This run uses the ASAP7 PDK with modified .lib files. The gates' delay, capacitance and power values were changed, so the results differ from those of the original ASAP7. The other PDK files (.lef, .gds, wire RC) are unchanged.

**src/rtl/kws_pkg.sv**
```systemverilog
// kws_pkg: state encodings and channel-tag width helper for the KWS sample ingress
package kws_pkg;
  typedef enum logic [1:0] {IDLE = 2'd0, RUN = 2'd1, DONE = 2'd2} state_t;
  function automatic int ch_w(input int n);
    return (n > 1) ? $clog2(n) : 1;
  endfunction
endpackage

```
**src/rtl/kws_sync_fifo.sv**
```systemverilog
// kws_sync_fifo: first-word fall-through FIFO with flush, level, full and empty
module kws_sync_fifo #(
  parameter int WIDTH = 18,
  parameter int DEPTH = 8,
  localparam int AW = $clog2(DEPTH)
) (
  input  logic             clk,
  input  logic             rst,
  input  logic             flush,
  input  logic             push,
  input  logic             pop,
  input  logic [WIDTH-1:0] wdata,
  output logic [WIDTH-1:0] rdata,
  output logic             full,
  output logic             empty,
  output logic [AW:0]      level
);
  logic [WIDTH-1:0] mem [DEPTH];
  logic [AW:0] wptr, rptr;
  logic do_push, do_pop;
  always_comb begin
    full = (wptr[AW] != rptr[AW]) && (wptr[AW-1:0] == rptr[AW-1:0]);
    empty = wptr == rptr;
    level = wptr - rptr;
    do_push = push && !full && !flush;
    do_pop = pop && !empty && !flush;
    rdata = empty ? '0 : mem[rptr[AW-1:0]];
  end
  always_ff @(posedge clk or posedge rst)
    if (rst) begin
      wptr <= '0;
      rptr <= '0;
    end else if (flush) begin
      wptr <= '0;
      rptr <= '0;
    end else begin
      if (do_push) wptr <= wptr + 1'b1;
      if (do_pop) rptr <= rptr + 1'b1;
    end
  always_ff @(posedge clk)
    if (do_push) mem[wptr[AW-1:0]] <= wdata;
endmodule

```
**src/rtl/kws_sample_ingress.sv**
```systemverilog
// kws_sample_ingress: toggle-framed multi-channel sample capture, FIFO and run sequencer
// Optional KWS_INGRESS_OVFCNT_EN adds a saturating 8-bit dropped-push counter ovf_count.
module kws_sample_ingress
  import kws_pkg::*;
#(
  parameter int SAMPLE_W = 16,
  parameter int CHANNELS = 2,
  parameter int FIFO_DEPTH = 8,
  localparam int CH_W = ch_w(CHANNELS),
  localparam int LW = $clog2(FIFO_DEPTH) + 1
) (
  input  logic                clk,
  input  logic                rst,
  input  logic [SAMPLE_W-1:0] la_sample,
  input  logic [CH_W-1:0]     la_chan,
  input  logic                la_toggle,
  input  logic                la_start,
  input  logic                la_clear,
  input  logic                acc_done,
  output logic [SAMPLE_W-1:0] smp_data,
  output logic [CH_W-1:0]     smp_chan,
  output logic                smp_valid,
  input  logic                smp_ready,
  output logic                acc_start,
  output logic                busy,
  output logic                done_sticky,
  output logic                irq,
  output logic [LW-1:0]       fifo_level,
`ifdef KWS_INGRESS_OVFCNT_EN
  output logic [7:0]          ovf_count,
`endif
  output logic                ovf_flag
);
  state_t state;
  logic [2:0] s1, s2, sq;
  logic push_req, start_edge, clr, in_run, chan_bad, full, empty, drop, push, pop;
  always_ff @(posedge clk or posedge rst)
    if (rst) begin
      s1 <= '0;
      s2 <= '0;
      sq <= '0;
    end else begin
      s1 <= {la_clear, la_start, la_toggle};
      s2 <= s1;
      sq <= s2;
    end
  always_comb begin
    push_req = s2[0] ^ sq[0];
    start_edge = s2[1] & ~sq[1];
    clr = sq[2];
    in_run = state == RUN;
    chan_bad = int'(la_chan) >= CHANNELS;
    drop = in_run && push_req && (chan_bad || full) && !clr;
    push = in_run && push_req && !chan_bad && !full && !clr;
    smp_valid = in_run && !empty;
    pop = smp_valid && smp_ready;
    busy = in_run;
    irq = done_sticky | ovf_flag;
  end
  kws_sync_fifo #(.WIDTH(SAMPLE_W + CH_W), .DEPTH(FIFO_DEPTH)) u_fifo (
    .clk(clk),
    .rst(rst),
    .flush(clr),
    .push(push),
    .pop(pop),
    .wdata({la_chan, la_sample}),
    .rdata({smp_chan, smp_data}),
    .full(full),
    .empty(empty),
    .level(fifo_level)
  );
  always_ff @(posedge clk or posedge rst)
    if (rst) begin
      state <= IDLE;
      acc_start <= 1'b0;
      done_sticky <= 1'b0;
      ovf_flag <= 1'b0;
    end else begin
      acc_start <= 1'b0;
      if (clr) begin
        state <= IDLE;
        done_sticky <= 1'b0;
        ovf_flag <= 1'b0;
      end else begin
        if (drop) ovf_flag <= 1'b1;
        if (state == IDLE && start_edge) begin
          state <= RUN;
          acc_start <= 1'b1;
        end else if (in_run && acc_done) begin
          state <= DONE;
          done_sticky <= 1'b1;
        end
      end
    end
`ifdef KWS_INGRESS_OVFCNT_EN
  always_ff @(posedge clk or posedge rst)
    if (rst) ovf_count <= '0;
    else if (clr) ovf_count <= '0;
    else if (drop && ovf_count != 8'hff) ovf_count <= ovf_count + 8'd1;
`endif
endmodule

```
**config.mk**
```make
export PLATFORM = asap7
export DESIGN_NAME = kws_sample_ingress
export DESIGN_NICKNAME = d
export VERILOG_FILES = /design/src/rtl/kws_pkg.sv /design/src/rtl/kws_sync_fifo.sv /design/src/rtl/kws_sample_ingress.sv
export SDC_FILE = /design/constraint.sdc
export NUM_CORES = 1
export LEC_CHECK = 0
export BC_NLDM_LIB_FILES = /design/modified/asap7sc7p5t_AO_RVT_FF_nldm_211120.lib /design/modified/asap7sc7p5t_INVBUF_RVT_FF_nldm_220122.lib /design/modified/asap7sc7p5t_OA_RVT_FF_nldm_211120.lib /design/modified/asap7sc7p5t_SIMPLE_RVT_FF_nldm_211120.lib /design/modified/asap7sc7p5t_SEQ_RVT_FF_nldm_220123.lib
export BUFFER_PORTS_ARGS = -buffer_cell BUFx2_ASAP7_75t_R
export CORE_MARGIN = 1
export CORE_UTILIZATION = 45
export CORNER = BC
export DETAILED_ROUTE_END_ITERATION = 7
export GPL_TIMING_DRIVEN = 0
export PLACE_DENSITY_LB_ADDON = 0.05
export SETUP_SLACK_MARGIN = 5.0
export SYNTH_ARGS = -nofsm -noshare
export SYNTH_HDL_FRONTEND = slang
export SYNTH_SLANG_ARGS = --single-unit
export TNS_END_PERCENT = 20
```
**constraint.sdc**
```tcl
# times in ps, capacitances in fF
create_clock -name clk -period 350 [get_ports clk]
set_input_delay 17.5 -clock clk [delete_from_list [all_inputs] [get_ports clk]]
set_output_delay 17.5 -clock clk [all_outputs]
set_load 0.5 [all_outputs]
```
**asap7_excerpts/config.mk**
```make
# Excerpt of asap7/config.mk
# The design's config.mk overrides what is set with ?=.
export DONT_USE_CELLS          = *x1p*_ASAP7* *xp*_ASAP7*
export DONT_USE_CELLS          += SDF* ICG*
export IO_PLACER_H             ?= M4
export IO_PLACER_V             ?= M5
export MIN_ROUTING_LAYER       ?= M2
export MIN_CLK_ROUTING_LAYER   ?= M4
export MAX_ROUTING_LAYER       ?= M7
```
**asap7_excerpts/tech.lef**
```lef
# Excerpt of asap7/lef/asap7_tech_1x_201209.lef
LAYER M1
  TYPE ROUTING ;
  DIRECTION VERTICAL ;
  PITCH 0.036 ;
  WIDTH 0.018 ;
END M1
LAYER M2
  TYPE ROUTING ;
  DIRECTION HORIZONTAL ;
  WIDTH 0.018 ;
  PITCH 0.045 0.036 ;
END M2
LAYER M3
  TYPE ROUTING ;
  DIRECTION VERTICAL ;
  PITCH 0.036 ;
  WIDTH 0.018 ;
END M3
LAYER M4
  TYPE ROUTING ;
  DIRECTION HORIZONTAL ;
  PITCH 0.048 ;
  WIDTH 0.024 ;
END M4
LAYER M5
  TYPE ROUTING ;
  DIRECTION VERTICAL ;
  PITCH 0.048 ;
  WIDTH 0.024 ;
END M5
LAYER M6
  TYPE ROUTING ;
  DIRECTION HORIZONTAL ;
  PITCH 0.064 ;
  WIDTH 0.032 ;
END M6
LAYER M7
  TYPE ROUTING ;
  DIRECTION VERTICAL ;
  PITCH 0.064 ;
  WIDTH 0.032 ;
  TYPE ROUTING ;
  DIRECTION VERTICAL ;
END M7
# Excerpt of asap7/lef/asap7sc7p5t_28_R_1x_220121a.lef
SITE asap7sc7p5t
  CLASS CORE ;
  SIZE 0.054 BY 0.270 ;
END asap7sc7p5t
```
**asap7_excerpts/setRC.tcl**
```tcl
# Excerpt of asap7/setRC.tcl
# Resistance in kohm and capacitance in fF, per um of wire. Final timing uses extracted values instead.
set_layer_rc -layer M2 -resistance 4.62311E-02 -capacitance 1.84542E-01
set_layer_rc -layer M3 -resistance 3.63251E-02 -capacitance 1.53955E-01
set_layer_rc -layer M4 -resistance 2.03083E-02 -capacitance 1.89434E-01
set_layer_rc -layer M5 -resistance 1.93005E-02 -capacitance 1.71593E-01
set_layer_rc -layer M6 -resistance 1.18619E-02 -capacitance 1.76146E-01
set_layer_rc -layer M7 -resistance 1.25311E-02 -capacitance 1.47030E-01
set_wire_rc -signal -resistance 3.23151E-02 -capacitance 1.73323E-01
set_wire_rc -clock -resistance 5.13971E-02 -capacitance 1.44549E-01
```
**asap7_excerpts/modified/cells.lib**
```liberty
/* modified .lib (not the original values) */
/* An excerpt, not the whole library; the values are the modified ones that the flow read. Cells:
   for some kinds of gate, the type with the most total area after synthesis of the first run. Some
   cells of the worst setup path after layout of the first run are included. Delay tables are given
   for some arcs of that path, cut to the rows and columns near its slews and loads. Where several
   tables fit an arc's edges, the slowest sets its delay; tables that set no delay on this path are
   left out. The other tables are samples, cut to their first index points. All files have the units
   and conditions of the first. Other cells, attributes and tables are omitted. */
/* /design/modified/asap7sc7p5t_AO_RVT_FF_nldm_211120.lib (modified) */
library (asap7sc7p5t_AO_RVT_FF_nldm_211120) {
  delay_model : table_lookup;
  capacitive_load_unit (1,ff);
  leakage_power_unit : "1pW";
  time_unit : "1ps";
  voltage_unit : "1V";
  input_threshold_pct_fall : 50;
  input_threshold_pct_rise : 50;
  nom_voltage : 0.77;
  output_threshold_pct_fall : 50;
  output_threshold_pct_rise : 50;
  slew_lower_threshold_pct_fall : 10;
  slew_lower_threshold_pct_rise : 10;
  slew_upper_threshold_pct_fall : 90;
  slew_upper_threshold_pct_rise : 90;
  lu_table_template (delay_template_7x7_x1) {
    variable_1 : input_net_transition;
    variable_2 : total_output_net_capacitance;
  }
  power_lut_template (power_template_7x7_x1) {
    variable_1 : input_transition_time;
    variable_2 : total_output_net_capacitance;
  }
  cell (AO21x1_ASAP7_75t_R) {
    area : 0.08748;
    leakage_power () {
      value : 173.052;
    }
    pin (Y) {
      direction : output;
      function : "(A1 * A2) + (B)";
      timing () {
        related_pin : "A1";
        timing_sense : positive_unate;
        timing_type : combinational;
        cell_rise (delay_template_7x7_x1) {
          index_1 ("5, 10");
          index_2 ("0.72, 1.44, 2.88");
          values ( \
            "15.5049, 18.3653, 23.4885", \
            "16.6089, 19.4739, 24.5904" \
          );
        }
      }
      internal_power () {
        related_pin : "B";
        when : "(!A1 * !A2)";
        rise_power (power_template_7x7_x1) {
          index_1 ("5, 10");
          index_2 ("0.72, 1.44");
          values ( \
            "0.133282, 0.139553", \
            "0.126883, 0.132042" \
          );
        }
      }
    }
    pin (A1) {
      direction : input;
      capacitance : 0.874211;
      rise_capacitance : 0.874211;
      fall_capacitance : 0.862352;
    }
    pin (A2) {
      direction : input;
      capacitance : 0.894184;
      rise_capacitance : 0.894184;
      fall_capacitance : 0.893941;
    }
    pin (B) {
      direction : input;
      capacitance : 0.894593;
      rise_capacitance : 0.883813;
      fall_capacitance : 0.894593;
    }
  }
}
/* /design/modified/asap7sc7p5t_INVBUF_RVT_FF_nldm_220122.lib (modified) */
library (asap7sc7p5t_INVBUF_RVT_FF_nldm_211120) {
  lu_table_template (delay_template_7x7_x1) {
    variable_1 : input_net_transition;
    variable_2 : total_output_net_capacitance;
  }
  cell (BUFx2_ASAP7_75t_R) {
    area : 0.0729;
    leakage_power () {
      value : 170.478;
    }
    pin (Y) {
      direction : output;
      function : "A";
    }
    pin (A) {
      direction : input;
      capacitance : 0.634746;
      rise_capacitance : 0.634746;
      fall_capacitance : 0.634377;
    }
  }
  cell (BUFx6f_ASAP7_75t_R) {
    area : 0.1458;
    pin (Y) {
      direction : output;
      function : "A";
      timing () {
        related_pin : "A";
        timing_sense : positive_unate;
        timing_type : combinational;
        cell_fall (delay_template_7x7_x1) {
          index_1 ("10, 20");
          index_2 ("2.88, 5.76, 11.52");
          values ( \
            "14.4343, 16.1828, 19.1646", \
            "17.7558, 19.5315, 22.4586" \
          );
        }
      }
    }
    pin (A) {
      direction : input;
      capacitance : 1.46648;
      rise_capacitance : 1.46648;
      fall_capacitance : 1.46258;
    }
  }
  cell (INVx1_ASAP7_75t_R) {
    area : 0.04374;
    leakage_power () {
      value : 43.0534;
    }
    pin (Y) {
      direction : output;
      function : "!A";
      timing () {
        related_pin : "A";
        timing_sense : negative_unate;
        timing_type : combinational;
        cell_rise (delay_template_7x7_x1) {
          index_1 ("5, 10");
          index_2 ("0.72, 1.44, 2.88");
          values ( \
            "5.40546, 7.46082, 11.4855", \
            "6.94372, 9.21103, 13.2176" \
          );
        }
      }
    }
    pin (A) {
      direction : input;
      capacitance : 0.847808;
      rise_capacitance : 0.847761;
      fall_capacitance : 0.847808;
    }
  }
}
/* /design/modified/asap7sc7p5t_OA_RVT_FF_nldm_211120.lib (modified) */
library (asap7sc7p5t_OA_RVT_FF_nldm_211120) {
  lu_table_template (delay_template_7x7_x1) {
    variable_1 : input_net_transition;
    variable_2 : total_output_net_capacitance;
  }
  power_lut_template (power_template_7x7_x1) {
    variable_1 : input_transition_time;
    variable_2 : total_output_net_capacitance;
  }
  cell (OA21x2_ASAP7_75t_R) {
    area : 0.10206;
    leakage_power () {
      value : 182.325;
    }
    pin (Y) {
      direction : output;
      function : "(A1 * B) + (A2 * B)";
      timing () {
        related_pin : "B";
        timing_sense : positive_unate;
        timing_type : combinational;
        when : "(A1 * A2)";
        cell_fall (delay_template_7x7_x1) {
          index_1 ("10, 20");
          index_2 ("1.44, 2.88, 5.76");
          values ( \
            "14.1352, 16.1933, 19.8461", \
            "17.1927, 19.2881, 22.9558" \
          );
        }
      }
      internal_power () {
        related_pin : "B";
        when : "(!A1 * A2)";
        rise_power (power_template_7x7_x1) {
          index_1 ("5, 10, 20");
          index_2 ("1.44, 2.88, 5.76");
          values ( \
            "0.298485, 0.312298, 0.327691", \
            "0.290374, 0.303271, 0.319482", \
            "0.283836, 0.293065, 0.29875" \
          );
        }
      }
    }
    pin (A1) {
      direction : input;
      capacitance : 0.878067;
      rise_capacitance : 0.86637;
      fall_capacitance : 0.878067;
    }
    pin (A2) {
      direction : input;
      capacitance : 0.920856;
      rise_capacitance : 0.920856;
      fall_capacitance : 0.920758;
    }
    pin (B) {
      direction : input;
      capacitance : 0.903576;
      rise_capacitance : 0.903576;
      fall_capacitance : 0.893538;
    }
  }
}
/* /design/modified/asap7sc7p5t_SIMPLE_RVT_FF_nldm_211120.lib (modified) */
library (asap7sc7p5t_SIMPLE_RVT_FF_nldm_250407) {
  lu_table_template (delay_template_7x7) {
    variable_1 : input_net_transition;
    variable_2 : total_output_net_capacitance;
  }
  cell (AND4x1_ASAP7_75t_R) {
    area : 0.10206;
    cell_leakage_power : 79.7122;
    leakage_power () {
      value : 79.7122;
    }
    pin (Y) {
      direction : output;
      function : "(A * B * C * D)";
      timing () {
        related_pin : "A";
        timing_sense : positive_unate;
        timing_type : combinational;
        cell_rise (delay_template_7x7) {
          index_1 ("5, 10");
          index_2 ("0.72, 1.44, 2.88");
          values ( \
            "24.3639, 28.0571, 34.2566", \
            "25.8456, 29.5372, 35.7212" \
          );
        }
      }
    }
    pin (A) {
      direction : input;
      capacitance : 0.697045;
      rise_capacitance : 0.695771;
      fall_capacitance : 0.697045;
    }
    pin (B) {
      direction : input;
      capacitance : 0.650691;
      rise_capacitance : 0.650691;
      fall_capacitance : 0.639515;
    }
    pin (C) {
      direction : input;
      capacitance : 0.648838;
      rise_capacitance : 0.648838;
      fall_capacitance : 0.63667;
    }
    pin (D) {
      direction : input;
      capacitance : 0.667859;
      rise_capacitance : 0.667859;
      fall_capacitance : 0.654919;
    }
  }
  cell (FAx1_ASAP7_75t_R) {
    area : 0.20412;
    cell_leakage_power : 271.954;
    leakage_power () {
      value : 271.954;
    }
    pin (CON) {
      direction : output;
      function : "(!A * !B) + (!A * !CI) + (!B * !CI)";
      timing () {
        related_pin : "A";
        timing_sense : negative_unate;
        timing_type : combinational;
        cell_rise (delay_template_7x7) {
          index_1 ("5, 10, 20");
          index_2 ("0.72, 1.44, 2.88");
          values ( \
            "18.1195, 22.9955, 32.6405", \
            "19.8665, 24.759, 34.4326", \
            "23.0624, 27.9546, 37.6525" \
          );
        }
      }
    }
    pin (SN) {
      direction : output;
      function : "(A * B * !CI) + (A * !B * CI) + (!A * B * CI) + (!A * !B * !CI)";
    }
    pin (A) {
      direction : input;
      capacitance : 2.41107;
      rise_capacitance : 2.41107;
      fall_capacitance : 2.40885;
    }
    pin (B) {
      direction : input;
      capacitance : 2.64554;
      rise_capacitance : 2.64168;
      fall_capacitance : 2.64554;
    }
    pin (CI) {
      direction : input;
      capacitance : 1.94852;
      rise_capacitance : 1.94587;
      fall_capacitance : 1.94852;
    }
  }
  cell (NAND2x1_ASAP7_75t_R) {
    area : 0.08748;
    cell_leakage_power : 150.427;
    leakage_power () {
      value : 150.427;
    }
    pin (Y) {
      direction : output;
      function : "(!A) + (!B)";
      timing () {
        related_pin : "A";
        timing_sense : negative_unate;
        timing_type : combinational;
        cell_rise (delay_template_7x7) {
          index_1 ("5, 10");
          index_2 ("0.72, 1.44");
          values ( \
            "13.0283, 16.3921", \
            "15.7819, 19.1658" \
          );
        }
      }
    }
    pin (A) {
      direction : input;
      capacitance : 1.41346;
      rise_capacitance : 1.41346;
      fall_capacitance : 1.36936;
    }
    pin (B) {
      direction : input;
      capacitance : 1.41552;
      rise_capacitance : 1.41341;
      fall_capacitance : 1.41552;
    }
  }
  cell (NOR2x1_ASAP7_75t_R) {
    area : 0.08748;
    cell_leakage_power : 107.801;
    leakage_power () {
      value : 107.801;
    }
    pin (Y) {
      direction : output;
      function : "(!A * !B)";
      timing () {
        related_pin : "A";
        timing_sense : negative_unate;
        timing_type : combinational;
        cell_rise (delay_template_7x7) {
          index_1 ("5, 10, 20");
          index_2 ("0.72, 1.44, 2.88");
          values ( \
            "6.31528, 8.07355, 11.5125", \
            "7.44964, 9.26403, 12.7202", \
            "8.91106, 11.0743, 14.9147" \
          );
        }
      }
    }
    pin (A) {
      direction : input;
      capacitance : 1.40538;
      rise_capacitance : 1.35805;
      fall_capacitance : 1.40538;
    }
    pin (B) {
      direction : input;
      capacitance : 1.42441;
      rise_capacitance : 1.42441;
      fall_capacitance : 1.42188;
    }
  }
  cell (OR4x1_ASAP7_75t_R) {
    area : 0.10206;
    cell_leakage_power : 108.581;
    leakage_power () {
      value : 108.581;
    }
    pin (Y) {
      direction : output;
      function : "(A) + (B) + (C) + (D)";
      timing () {
        related_pin : "B";
        timing_sense : positive_unate;
        timing_type : combinational;
        cell_fall (delay_template_7x7) {
          index_1 ("10, 20");
          index_2 ("0.72, 1.44, 2.88");
          values ( \
            "41.4721, 46.303, 54.2007", \
            "45.068, 49.8868, 57.7881" \
          );
        }
      }
    }
    pin (A) {
      direction : input;
      capacitance : 0.926271;
      rise_capacitance : 0.926271;
      fall_capacitance : 0.924086;
    }
    pin (B) {
      direction : input;
      capacitance : 0.865239;
      rise_capacitance : 0.849023;
      fall_capacitance : 0.865239;
    }
    pin (C) {
      direction : input;
      capacitance : 0.863391;
      rise_capacitance : 0.845529;
      fall_capacitance : 0.863391;
    }
    pin (D) {
      direction : input;
      capacitance : 0.888925;
      rise_capacitance : 0.869505;
      fall_capacitance : 0.888925;
    }
  }
  cell (TIEHIx1_ASAP7_75t_R) {
    area : 0.04374;
    cell_leakage_power : 2.36103;
    leakage_power () {
      value : 2.36103;
    }
    pin (H) {
      direction : output;
      function : "1";
    }
  }
  cell (XNOR2x2_ASAP7_75t_R) {
    area : 0.16038;
    cell_leakage_power : 415.242;
    leakage_power () {
      value : 415.242;
    }
    pin (Y) {
      direction : output;
      function : "(A * B) + (!A * !B)";
    }
    pin (A) {
      direction : input;
      capacitance : 1.36362;
      rise_capacitance : 1.35555;
      fall_capacitance : 1.36362;
    }
    pin (B) {
      direction : input;
      capacitance : 1.27807;
      rise_capacitance : 1.27807;
      fall_capacitance : 1.15695;
    }
  }
  cell (XOR2x2_ASAP7_75t_R) {
    area : 0.16038;
    pin (Y) {
      direction : output;
      function : "(A * !B) + (!A * B)";
      timing () {
        related_pin : "A";
        timing_sense : positive_unate;
        timing_type : combinational;
        when : "!B";
        cell_fall (delay_template_7x7) {
          index_1 ("5, 10, 20");
          index_2 ("1.44, 2.88");
          values ( \
            "25.311, 28.7909", \
            "27.3842, 30.861", \
            "31.6854, 35.1439" \
          );
        }
      }
    }
    pin (A) {
      direction : input;
      capacitance : 1.25474;
      rise_capacitance : 1.15759;
      fall_capacitance : 1.25474;
    }
    pin (B) {
      direction : input;
      capacitance : 1.36299;
      rise_capacitance : 1.36299;
      fall_capacitance : 1.35475;
    }
  }
}
/* /design/modified/asap7sc7p5t_SEQ_RVT_FF_nldm_220123.lib (modified) */
library (asap7sc7p5t_SEQ_RVT_FF_nldm_220123) {
  lu_table_template (delay_template_7x7) {
    variable_1 : input_net_transition;
    variable_2 : total_output_net_capacitance;
  }
  power_lut_template (passive_power_template_7x1) {
    variable_1 : input_transition_time;
  }
  cell (DFFASRHQNx1_ASAP7_75t_R) {
    area : 0.37908;
    pin (QN) {
      direction : output;
      function : "IQN";
      timing () {
        related_pin : "CLK";
        timing_sense : non_unate;
        timing_type : rising_edge;
        cell_fall (delay_template_7x7) {
          index_1 ("10, 20");
          index_2 ("0.72, 1.44");
          values ( \
            "63.9317, 70.5229", \
            "68.6394, 75.2202" \
          );
        }
      }
    }
    pin (CLK) {
      direction : input;
      capacitance : 0.483026;
      rise_capacitance : 0.483026;
      fall_capacitance : 0.48284;
    }
    pin (D) {
      direction : input;
      capacitance : 0.598492;
      rise_capacitance : 0.598492;
      fall_capacitance : 0.595691;
    }
    pin (RESETN) {
      direction : input;
      capacitance : 0.770793;
      rise_capacitance : 0.770793;
      fall_capacitance : 0.768291;
    }
    pin (SETN) {
      direction : input;
      capacitance : 1.11788;
      rise_capacitance : 1.11563;
      fall_capacitance : 1.11788;
    }
    ff (IQN,IQNN) {
      clear : "!SETN";
      clocked_on : "CLK";
      next_state : "!D";
      preset : "!RESETN";
    }
  }
  cell (DFFHQNx1_ASAP7_75t_R) {
    area : 0.2916;
    leakage_power () {
      value : 337.564;
    }
    pin (QN) {
      direction : output;
      function : "IQN";
    }
    pin (CLK) {
      direction : input;
      capacitance : 0.50113;
      rise_capacitance : 0.496751;
      fall_capacitance : 0.50113;
      internal_power () {
        when : "(!D * !QN)";
        fall_power (passive_power_template_7x1) {
          index_1 ("5, 10");
          values ( \
            "0.897824, 0.890577" \
          );
        }
      }
    }
    pin (D) {
      direction : input;
      capacitance : 0.596496;
      rise_capacitance : 0.596496;
      fall_capacitance : 0.594486;
    }
    ff (IQN,IQNN) {
      clocked_on : "CLK";
      next_state : "!D";
    }
  }
}
```
Results with the modified .lib:
# [The excerpt's cells in the synthesized netlist of the first run]
[synth_cell_usage] cell_type="DFFHQNx1" n=136 total_area_um2=39.658
[synth_cell_usage] cell_type="AO21x1" n=134 total_area_um2=11.722
[synth_cell_usage] cell_type="OA21x2" n=103 total_area_um2=10.512
[synth_cell_usage] cell_type="DFFASRHQNx1" n=22 total_area_um2=8.340
[synth_cell_usage] cell_type="NAND2x1" n=72 total_area_um2=6.299
[synth_cell_usage] cell_type="INVx1" n=139 total_area_um2=6.080
[synth_cell_usage] cell_type="AND4x1" n=59 total_area_um2=6.022
[synth_cell_usage] cell_type="BUFx2" n=67 total_area_um2=4.884
[synth_cell_usage] cell_type="OR4x1" n=20 total_area_um2=2.041
[synth_cell_usage] cell_type="BUFx6f" n=10 total_area_um2=1.458
[synth_cell_usage] cell_type="XNOR2x2" n=4 total_area_um2=0.642
[synth_cell_usage] cell_type="XOR2x2" n=4 total_area_um2=0.642
[synth_cell_usage] cell_type="FAx1" n=2 total_area_um2=0.408
[synth_cell_usage] cell_type="NOR2x1" n=4 total_area_um2=0.350
[synth_cell_usage] cell_type="TIEHIx1" n=1 total_area_um2=0.044
[synth_cell_usage] cell_type="types not in the excerpt (23)" n=161 total_area_um2=17.161
[synth_cell_usage] cell_type="total" n=938 total_area_um2=116.261

# [Slew, load and delay along the final worst setup path of the first run]
# Extracted parasitics: loads include the wires, and delays are computed at the effective capacitance, not at the whole load.
[layout_launch] path_kind="reg2out" launch_clk_at_ps=70.7
[layout_arcs] cell_type="DFFASRHQNx1" pins="CLK to QN" edge_in_out="rise to fall" wire_delay_in_ps=0.0 input_slew_ps=15.5 fanout=1 load_cap_fF=0.80 arc_delay_ps=67.2
[layout_arcs] cell_type="BUFx3" pins="A to Y" edge_in_out="fall to fall" wire_delay_in_ps=0.1 input_slew_ps=24.5 fanout=3 load_cap_fF=5.39 arc_delay_ps=23.2
[layout_arcs] cell_type="BUFx6f" pins="A to Y" edge_in_out="fall to fall" wire_delay_in_ps=0.5 input_slew_ps=14.6 fanout=4 load_cap_fF=4.26 arc_delay_ps=16.7
[layout_arcs] cell_type="XOR2x2" pins="A to Y" edge_in_out="fall to fall" wire_delay_in_ps=0.4 input_slew_ps=8.1 fanout=2 load_cap_fF=1.90 arc_delay_ps=27.7
[layout_arcs] cell_type="OR4x1" pins="B to Y" edge_in_out="fall to fall" wire_delay_in_ps=0.1 input_slew_ps=13.2 fanout=1 load_cap_fF=0.90 arc_delay_ps=43.8
[layout_arcs] cell_type="BUFx3" pins="A to Y" edge_in_out="fall to fall" wire_delay_in_ps=0.0 input_slew_ps=18.0 fanout=5 load_cap_fF=7.38 arc_delay_ps=22.9
[layout_arcs] cell_type="BUFx3" pins="A to Y" edge_in_out="fall to fall" wire_delay_in_ps=2.1 input_slew_ps=19.1 fanout=5 load_cap_fF=5.28 arc_delay_ps=21.6
[layout_arcs] cell_type="OA21x2" pins="B to Y" edge_in_out="fall to fall" wire_delay_in_ps=1.1 input_slew_ps=14.5 fanout=1 load_cap_fF=0.93 arc_delay_ps=14.8
[layout_arcs] cell_type="BUFx2" pins="A to Y" edge_in_out="fall to fall" wire_delay_in_ps=0.1 input_slew_ps=6.8 fanout=1 load_cap_fF=0.64 arc_delay_ps=13.8
[layout_capture] arrival_time_ps=326.7 required_time_ps=332.5 slack_ps=5.8

Results with the modified .lib:
==> run_results.csv, run 1 <==
group,metric,value,unit
logic_synthesis,synth_area,116,sq um
final_layout,area_growth,17.9,%
sta,max_freq,2910,MHz
routing,wirelength,3.01,mm
sta,period_share,98.3,%
sta,hold_viol_final,0,
logic_synthesis,yosysUniqueCellTypes,38,
die,dieWidth,18.1,um
routing,avgRoutedWirePerCell,2.42,um
logic_synthesis,synth_compound_area_share,25.6,%
critical_path,cp-end-kind,"output port",
placement,port-buffer-count,33,
grt,grt_util_all_layers,11.2,%
logic_synthesis,ys_ff_latch,158,
sta,drv_slew,0,
placement,gp_congestion,0.578,
logic_synthesis,synthTopCellsByArea,"DFFHQNx1 34%, AO21x1 10%, OA21x2 9.0%, DFFASRHQNx1 7.2%, NAND2x1 5.4%",
final_layout,fin_util,53.6,%
critical_path,slowest_delay,67,ps
die,initial_core_util,45.5,%
logic_synthesis,synth_comb_area_leader,"compound AO/OA/AOI/OAI gates",
logic_synthesis,ys_seq_area_share,41.3,%
critical_path,crit_path_top_delay_cell,"DFFASRHQNx1",
critical_path,crit_top_cell,"BUFx3",
status,outcome,"complete, no violations",
grt,first_global_vias,7939,
clock_network,clk_path_buf_depth,2,
grt,grt_pass1_wl,4.45,mm
logic_synthesis,yosysTopAreaCellShare,34.1,%
critical_path,critPathLaunch,"u_fifo.rptr[1]",
routing,drc_errors,0,
final_layout,num-nets-final,1140,
placement,dpl.cell_count,1110,
logic_synthesis,async_flop_share,13.9,%
power,p_per_area,12300,mW/mm^2
critical_path,reg2reg_from,"u_fifo.wptr[1]",
die,fp.dieArea,327,sq um
sta,slew_headroom,74.2,%
final_layout,stdcell_count,1245,
sta,finClkSkew,6.97,ps
critical_path,cp_max_fo,5,
sta,final-setup-viol-count,0,
final_layout,drive_gt1_share,39.4,%
power,p_leak,193,nW
sta,finalCriticalPeriod,344,ps
critical_path,worstPathArrival,327,ps
grt,grt_max_degree,23,
routing,num_vias,9071,
logic_synthesis,synthAdderAreaFrac,0.351,%
routing,firstDrtPassIters,5,
die,core_area,255,sq um
min_path,hold_start,"la_sample[11]",
logic_synthesis,synth_simple_gate_area_share,18.8,%
job,drv_cap,0,
placement,dp_hpwl,2.00,mm
logic_synthesis,synthesis.area_per_instance,0.124,sq um
clock_network,clockRootBuffer,"BUFx4",
critical_path,cp_cell_sequence,"BUFx3, BUFx6f, XOR2x2, OR4x1, BUFx3, BUFx3, OA21x2, BUFx2",
critical_path,cp-start-kind,"register",
routing,postRouteAntennaNets,0,
min_path,hold_class,"input port to register",
logic_synthesis,synthTopCellsByCount,"139 x INVx1, 136 x DFFHQNx1, 134 x AO21x1",
power,p_total,1.68,mW
clock_network,cts_max_level,4,
clock_network,clock_sinks,158,
logic_synthesis,synth_ff_type,"DFFHQNx1",
critical_path,timing.critical_path.buf_inv,5,
critical_path,critPathKind,"register to output port",
logic_synthesis,synth.largest_area_cell,"DFFHQNx1",
critical_path,cp_top_family,"buffers and inverters",
power,ir_drop,4650,uV
logic_synthesis,synth.most_common_cell,"INVx1",
routing,initialDrtViolationCount,198,
die,row_count,59,
logic_synthesis,synthXorXnorAreaFrac,1.40,%
clock_network,insertion_delay,73,ps
grt,gr-total-overflow,0,
critical_path,cp.required,333,ps
clock_network,path_clk_slew,18,ps
final_layout,antenna_cells,0,
clock_network,cts_tree,"done",
die,ios,51,
logic_synthesis,netlist_instances,938,
die,die_h,18.1,um
logic_synthesis,yosys_warnings,1,
sta,worstMarginPinSlew,82.7,ps
clock_network,cts_buffers,17,
sta,rsz0062_at_grt,"yes",
routing,vias_per_cell,7.29,
-- worst reg2reg max path: stages, from the launching register on --
cell and delay [ps]:
DFFASRHQNx1 74, BUFx3 23, BUFx6f 15, BUFx3 19, INVx1 18, OR3x1 44
BUFx2 34, BUFx2 38, OR4x1 55, OA21x2 16
-- through the flow --
step	hold slack [ps]	setup TNS, ps	setup slack, ps	cell area (sq um)
6_report	1.53	0	5.81	137
5_1_grt	0.0269	-63.4	-5.08	137
4_1_cts	0.300	0	4.50	136
3_5_place_dp	13.1	-68.6	-7.62	123
3_3_place_gp	13.0	-64.5	-7.43	123
2_1_floorplan	0.747	0	24.5	117
-- area by class of cell --
| cell class | instances | area, sq um |
|---|---|---|
| Clock buffer | 19 | 3.54 |
| Tap cell | 118 | 3.44 |
| Buffer | 94 | 8.89 |
| Sequential cell | 158 | 48.0 |
| Inverter | 140 | 6.21 |
| Tie cell | 22 | 0.962 |
| Clock inverter | 13 | 1.08 |
| Timing Repair Buffer | 137 | 10.7 |
| Fill cell | 1467 | 118 |
| Multi-Input combinational cell | 544 | 54.2 |
-- timing repair --
| action | in CTS | in global routing |
|---|---|---|
| gates resized for setup | 31 | 24 |
| endpoints found under the setup margin | 31 | 44 |
| pin swaps | 5 | 10 |
| setup buffers | 18 | 1 |
| endpoints found under the hold margin | 146 | 0 |
| hold buffers | 82 | 0 |
| cloned | 1 | 2 |
-- cells by family (layout without fill, tap and decap cells) --
kind of cell	Yosys count	count (layout)
AOI/OAI and AO/OA	303	303
DFF	158	158
xor gates and xnor gates	10	10
and+or+nand+nor	229	229
other	1	22
buffers and inverters	235	403
adders and majority gates	2	2
-- per-layer routing --
metal	wire length, um	global-route usage [%]
M2	1340	29.5
M3	1350	20.3
M4	282	3.22
M5	47	2.04
M6	0	0
M7	0	0
-- layout by cell type, fill, tap and decap left out, drive strengths merged --
cell	Yosys	routed
DFFASRHQN	22	22
OR5	3	3
OA21	103	103
AND3	29	29
FA	2	2
XOR2	4	4
AO22	1	1
NAND3	1	1
INV	140	153
OR4	20	20
AO21	144	144
DFFHQN	136	136
AND2	12	12
AND4	59	59
TIEHI	1	22
NAND2	74	74
XNOR2	6	6
OR3	22	22
OAI21	1	1
NOR2	5	5
AOI21	18	18
OR2	1	1
OA211	36	36
AND5	2	2
BUF	95	250
NOR3	1	1
-- registers in the layout, summed over array words and instances, names as in the netlist --
register and cells:
done_sticky 1, s1 3, u_fifo.wptr 4, acc_start 1, state 2, sq 3, s2 3, u_fifo.mem 136
ovf_flag 1, u_fifo.rptr 4
-- power by group --
| group | switching (mW) | internal (mW) | total, mW |
|---|---|---|---|
| combinational | 0.0978 | 0.137 | 0.235 |
| clock | 0.305 | 0.233 | 0.538 |
| sequential | 0.0395 | 0.870 | 0.910 |
| total | 0.442 | 1.24 | 1.68 |
-- path summary, 6_finish.rpt --
check	to	slack, ps	depth (start not counted)
hold / removal	u_fifo.mem[7][11]	2	4
max in group asynchronous	u_fifo.wptr[2]	307	7
setup / recovery	smp_data[11]	6	8
hold reg to reg	sq[2]	52	1
min in group asynchronous	s1[1]	4	7
setup reg to reg	u_fifo.mem[1][7]	9	9
Power figures use the tool's default switching activity.
==> run 2, diff against run 1 <==
--- a/config.mk
+++ b/config.mk
@@ -12,7 +12,7 @@
 export CORNER = BC
 export DETAILED_ROUTE_END_ITERATION = 7
 export GPL_TIMING_DRIVEN = 0
-export PLACE_DENSITY_LB_ADDON = 0.05
+export PLACE_DENSITY = 0.68
 export SETUP_SLACK_MARGIN = 5.0
 export SYNTH_ARGS = -nofsm -noshare
 export SYNTH_HDL_FRONTEND = slang
Results with the modified .lib:
==> run 2 against run 1 <==
Against the previous run:
- combinational power about the same
- cell count up 0.88%
- clock skew grew 2.7 ps
- global-route usage decreased by 0.69 points
- clock-buffer cell count grew 1
- via count is 0.50% higher
- hold slack lost 0.96 ps
- setup slack better by 1.9 ps
- utilization grew 0.61 points
- largest power group unchanged
==> run_results.csv, run 2 (synthesis results as in run 1) <==
group,metric,value,unit
power,pwr-share-comb,13.6,%
routing,routed.top_layer,"M5",
clock_network,clockRootBuffer,"BUFx4",
final_layout,drive_gt1_share,39.6,%
clock_network,clock_sinks,158,
clock_network,cts_buffers,17,
sta,fin_ws,7.75,ps
power,p_per_area,12600,mW/mm^2
placement,place_area,123,sq um
die,core_area,255,sq um
critical_path,critPathKind,"register to output port",
sta,fin_hold_ws,0.567,ps
routing,drt-m2-wl,1.14,mm
sta,period_share,97.8,%
clock_network,path_clk_slew,14,ps
clock_network,clk_path_buf_depth,2,
power,ir_drop,4360,uV
clock_network,insertion_delay,74,ps
critical_path,cp-start-kind,"register",
critical_path,slowest_delay,66,ps
sta,finClkSkew,9.64,ps
final_layout,num-nets-final,1151,
placement,dpl.cell_count,1110,
final_layout,antenna_cells,0,
sta,rsz0062_at_grt,"yes",
final_layout,final_area,139,sq um
die,ios,51,
placement,dp_hpwl,1.90,mm
final_layout,fin_util,54.2,%
final_layout,multi_input_area,54.0,sq um
min_path,hold_class,"input port to register",
critical_path,crit_path_top_delay_cell,"DFFASRHQNx1",
sta,hold_viol_final,0,
critical_path,cp.required,333,ps
final_layout,layout_commonest_cell,"BUFx2",
routing,num_vias,9116,
routing,drc_errors,0,
final_layout,area_growth,19.2,%
die,initial_core_util,45.5,%
final_layout,largest_reg_flops,136,
grt,gr-total-overflow,0,
final_layout,final_cell_mix,"168 x BUFx2, 137 x INVx1, 136 x DFFHQNx1, 134 x AO21x1, 103 x OA21x2",
sta,final-setup-viol-count,0,
grt,first_global_vias,7877,
power,p_leak,194,nW
routing,avgRoutedWirePerCell,2.26,um
critical_path,cp-end-kind,"output port",
die,fp.dieArea,327,sq um
critical_path,cp_max_fo,5,
power,power_frac_clock,34.5,%
sta,drv_slew,0,
sta,slew_headroom,76.6,%
routing,vias_per_cell,7.26,
critical_path,regToRegSetupSlack,11,ps
critical_path,worstPathArrival,325,ps
placement,pre_cts_slack,-2.99,ps
power,pwr-share-seq,52.0,%
status,outcome,"complete, no violations",
die,die_h,18.1,um
critical_path,crit_top_cell,"BUFx3",
placement,gp_congestion,0.563,
critical_path,cp_cell_sequence,"BUFx3, BUFx6f, XOR2x2, OR4x1, BUFx3, BUFx6f, AND2x4, BUFx3",
die,dieWidth,18.1,um
power,p_total,1.75,mW
routing,route.m4.wl,324,um
job,drv_cap,0,
sta,finalCriticalPeriod,342,ps
clock_network,cts_tree,"done",
clock_network,cts_max_level,4,
grt,grt_max_degree,23,
power,switching_share,25.9,%
routing,wirelength,2.84,mm
routing,dr_wl_m3,1.32,mm
sta,tns,0,ps
final_layout,seqCellArea,48.0,sq um
routing,initialDrtViolationCount,116,
die,row_count,59,
final_layout,stdcell_count,1256,
sta,worstMarginPinSlew,74.8,ps
power,power_switching,452,uW
grt,grt_pass1_wl,4.26,mm
grt,grt_util_all_layers,10.5,%
final_layout,fillers,1357,
sta,max_freq,2920,MHz
placement,port-buffer-count,33,
power,p_int,1.30,mW
routing,postRouteAntennaNets,0,
routing,firstDrtPassIters,4,
## run 2: final timing paths
kind | end | from | cells after the start
max reg2reg | u_fifo.mem[7][14] | u_fifo.wptr[0] | 8
min | u_fifo.mem[0][16] | la_chan | 4
max | smp_valid | u_fifo.rptr[1] | 8
min in group asynchronous | s2[2] | rst | 7
max in group asynchronous | u_fifo.rptr[1] | rst | 7
min reg2reg | s2[1] | s1[1] | 1
## run 2: critical path, delay by kind of cell, from the launching register on
kind,cells,cell delay [ps]
buffers and inverters,5,93
flip-flops,1,66
XOR/XNOR,1,27
AND/OR/NAND/NOR,2,67
## run 2: metal layers
metal	GRT usage, %	up-vias
M7	0	-
M6	0	0
M5	2.14	0
M4	2.82	64
M3	19.8	603
M2	26.7	4948
M1	-	3501
## run 2: power by group through the flow
| stage | Sequential (mW) | Clock (mW) | Combinational (mW) |
|---|---|---|---|
| floorplan | 0.936 | 0 | 0.194 |
| global placement | 0.937 | 0 | 0.213 |
| CTS | 0.911 | 0.602 | 0.233 |
| global route | 0.912 | 0.622 | 0.246 |
| finish | 0.910 | 0.603 | 0.237 |
| detailed placement | 0.938 | 0 | 0.215 |
## run 2: layout make-up
type / count / area share (%)
sequential: 158 / 34.6
clock buffer: 20 / 3.11
clock inverter: 12 / 0.947
tie: 22 / 0.694
inverter: 140 / 4.48
timing repair buffer: 148 / 8.24
multi-input combinational: 544 / 38.9
tap: 118 / 2.48
buffer: 94 / 6.47
## run 2: what timing repair did
item	in CTS	in global routing
hold endpoints to repair	151	11
pin swaps	4	6
setup buffers	12	6
endpoints found under the setup margin	24	30
hold buffers	88	7
cloned	1	1
resized for setup	24	32
==> run 3, diff against run 2 <==
==> constraint.sdc (replaced) <==
# times in ps, capacitances in fF
create_clock -name clk -period 390 [get_ports clk]
set_input_delay 19.5 -clock clk [delete_from_list [all_inputs] [get_ports clk]]
set_output_delay 19.5 -clock clk [all_outputs]
set_load 0.5 [all_outputs]
Results with the modified .lib:
==> run 3 against run 2 <==
Against the previous run:
- first-iteration DRC count increased by 7.8%
- utilization is 1.1 points lower
- power decreased by 11%
- register-to-register slack improved by 34 ps
- via count shrank 1.3%
- cell count decreased by 1.6%
- sequential share of layout area is 0.75 points higher
- critical endpoint is now smp_chan
- largest power group unchanged
==> run_results.csv, run 3 (synthesis results as in run 1) <==
group,metric,value,unit
status,outcome,"complete, no violations",
power,p_leak,185,nW
final_layout,largest_reg_flops,136,
sta,tns,0,ps
die,ios,51,
routing,postRouteAntennaNets,0,
routing,avgRoutedWirePerCell,2.25,um
die,core_area,255,sq um
sta,hold_viol_final,0,
critical_path,worstPathArrival,357,ps
sta,finalCriticalPeriod,377,ps
placement,gp_congestion,0.563,
critical_path,critPathKind,"register to output port",
grt,grt_max_degree,23,
min_path,hold_depth,4,
critical_path,cp-start-kind,"register",
placement,dpl.cell_count,1110,
min_path,hold_class,"input port to register",
final_layout,area_growth,16.7,%
clock_network,insertion_delay,73,ps
sta,final-setup-viol-count,0,
critical_path,crit_path_top_delay_cell,"DFFASRHQNx1",
grt,first_global_vias,7752,
sta,max_freq,2650,MHz
job,drv_cap,0,
sta,worstMarginPinSlew,73.8,ps
die,fp.dieArea,327,sq um
critical_path,reg2regPathDepth,6,
routing,vias_per_cell,7.28,
grt,grt_pass1_wl,4.20,mm
critical_path,cp_max_fo,19,
final_layout,drive_gt1_share,38.4,%
final_layout,antenna_cells,0,
final_layout,final_cell_mix,"187 x BUFx2, 139 x INVx1, 136 x DFFHQNx1, 134 x AO21x1, 103 x OA21x2",
critical_path,cp.required,371,ps
power,p_per_area,11500,mW/mm^2
final_layout,layout_commonest_cell,"BUFx2",
sta,fin_hold_ws,0.378,ps
clock_network,clockRootBuffer,"BUFx4",
routing,initialDrtViolationCount,125,
power,pwr-share-comb,13.4,%
clock_network,cts_buffers,17,
placement,place_area,123,sq um
power,p_int,1.16,mW
critical_path,crit_top_cell,"BUFx2",
clock_network,path_clk_slew,17,ps
clock_network,clock_sinks,158,
routing,num_vias,8999,
final_layout,stdcell_count,1236,
sta,drv_slew,0,
power,switching_share,25.8,%
grt,gr-total-overflow,0,
placement,dp_hpwl,1.90,mm
power,power_switching,403,uW
die,row_count,59,
final_layout,num-nets-final,1131,
power,pwr-share-seq,52.1,%
sta,rsz0062_at_grt,"no",
sta,period_share,96.6,%
die,initial_core_util,45.5,%
routing,firstDrtPassIters,4,
routing,wirelength,2.78,mm
die,dieWidth,18.1,um
power,power_frac_clock,34.5,%
routing,drc_errors,0,
critical_path,regToRegSetupSlack,46,ps
critical_path,cp-end-kind,"output port",
critical_path,timing.critical_path.buf_inv,4,
sta,slew_headroom,76.9,%
power,ir_drop,3910,uV
final_layout,final_area,136,sq um
grt,grt_util_all_layers,10.3,%
sta,finClkSkew,8.58,ps
die,die_h,18.1,um
critical_path,cp_cell_sequence,"BUFx2, BUFx3, BUFx2, NAND2x1, OA211x2, AO21x1, OA21x2, BUFx2",
clock_network,cts_max_level,4,
critical_path,worstSetupPathDepth,8,
critical_path,cp_top_family,"buffers and inverters",
critical_path,slowest_delay,66,ps
clock_network,cts_tree,"done",
placement,port-buffer-count,33,
clock_network,clk_path_buf_depth,2,
==> run 3: metrics by stage <==
| step | power, mW | worst slack [ps] | utilization (%) |
|---|---|---|---|
| detailed placement | 1.03 | 37.0 | 48.2 |
| CTS | 1.56 | 6.44 | 52.7 |
| global route | 1.59 | 5.04 | 53.1 |
| global placement | 1.03 | 37.2 | 48.2 |
| finish | 1.57 | 13.1 | 53.1 |
| floorplan | 1.01 | 64.5 | - |
==> run 3: layout make-up <==
| type | instances | area (sq um) |
|---|---|---|
| tie cells | 22 | 0.962 |
| flip-flops and latches | 158 | 48.0 |
| inverters | 140 | 6.15 |
| plain buffers | 94 | 8.35 |
| fillers | 1378 | 120 |
| multi-input cells | 544 | 53.7 |
| clock buffers | 20 | 4.32 |
| well taps | 118 | 3.44 |
| clock inverters | 12 | 1.31 |
| repair buffers | 128 | 9.39 |
==> run 3: layer usage <==
metal  global-route usage, %  wire, um
M5                      2.08        59
M6                         0         0
M2                      26.5      1130
M7                         0         0
M4                      2.60       303
M3                      19.4      1280
==> run 3: worst paths after layout <==
kind,start,to
max reg2reg,state[0],u_fifo.mem[7][12]
min reg2reg,s1[2],s2[2]
max in group asynchronous,rst,u_fifo.rptr[2]
min,la_sample[7],u_fifo.mem[7][7]
max,u_fifo.rptr[1],smp_chan
min in group asynchronous,rst,s1[2]
==> run 3: power by group through the flow <==
stage               clock network, mW  registers, mW  logic, mW
detailed placement                  0          0.842      0.193
global route                    0.559          0.818      0.217
finish                          0.540          0.816      0.209
global placement                    0          0.841      0.192
floorplan                           0          0.840      0.174
CTS                             0.540          0.818      0.206
==> run 3: worst min-delay path, stage by stage <==
cell,delay [ps]
BUFx2,11
BUFx2,19
OR3x1,36
OA21x2,14
==> run 3: what timing repair did <==
item | in CTS | in global routing
pin swaps | 1 | 0
hold endpoints to repair | 139 | 16
hold buffers | 78 | 13
endpoints found under the setup margin | 20 | 18
setup buffers | 4 | 0
resized for setup | 1 | 4
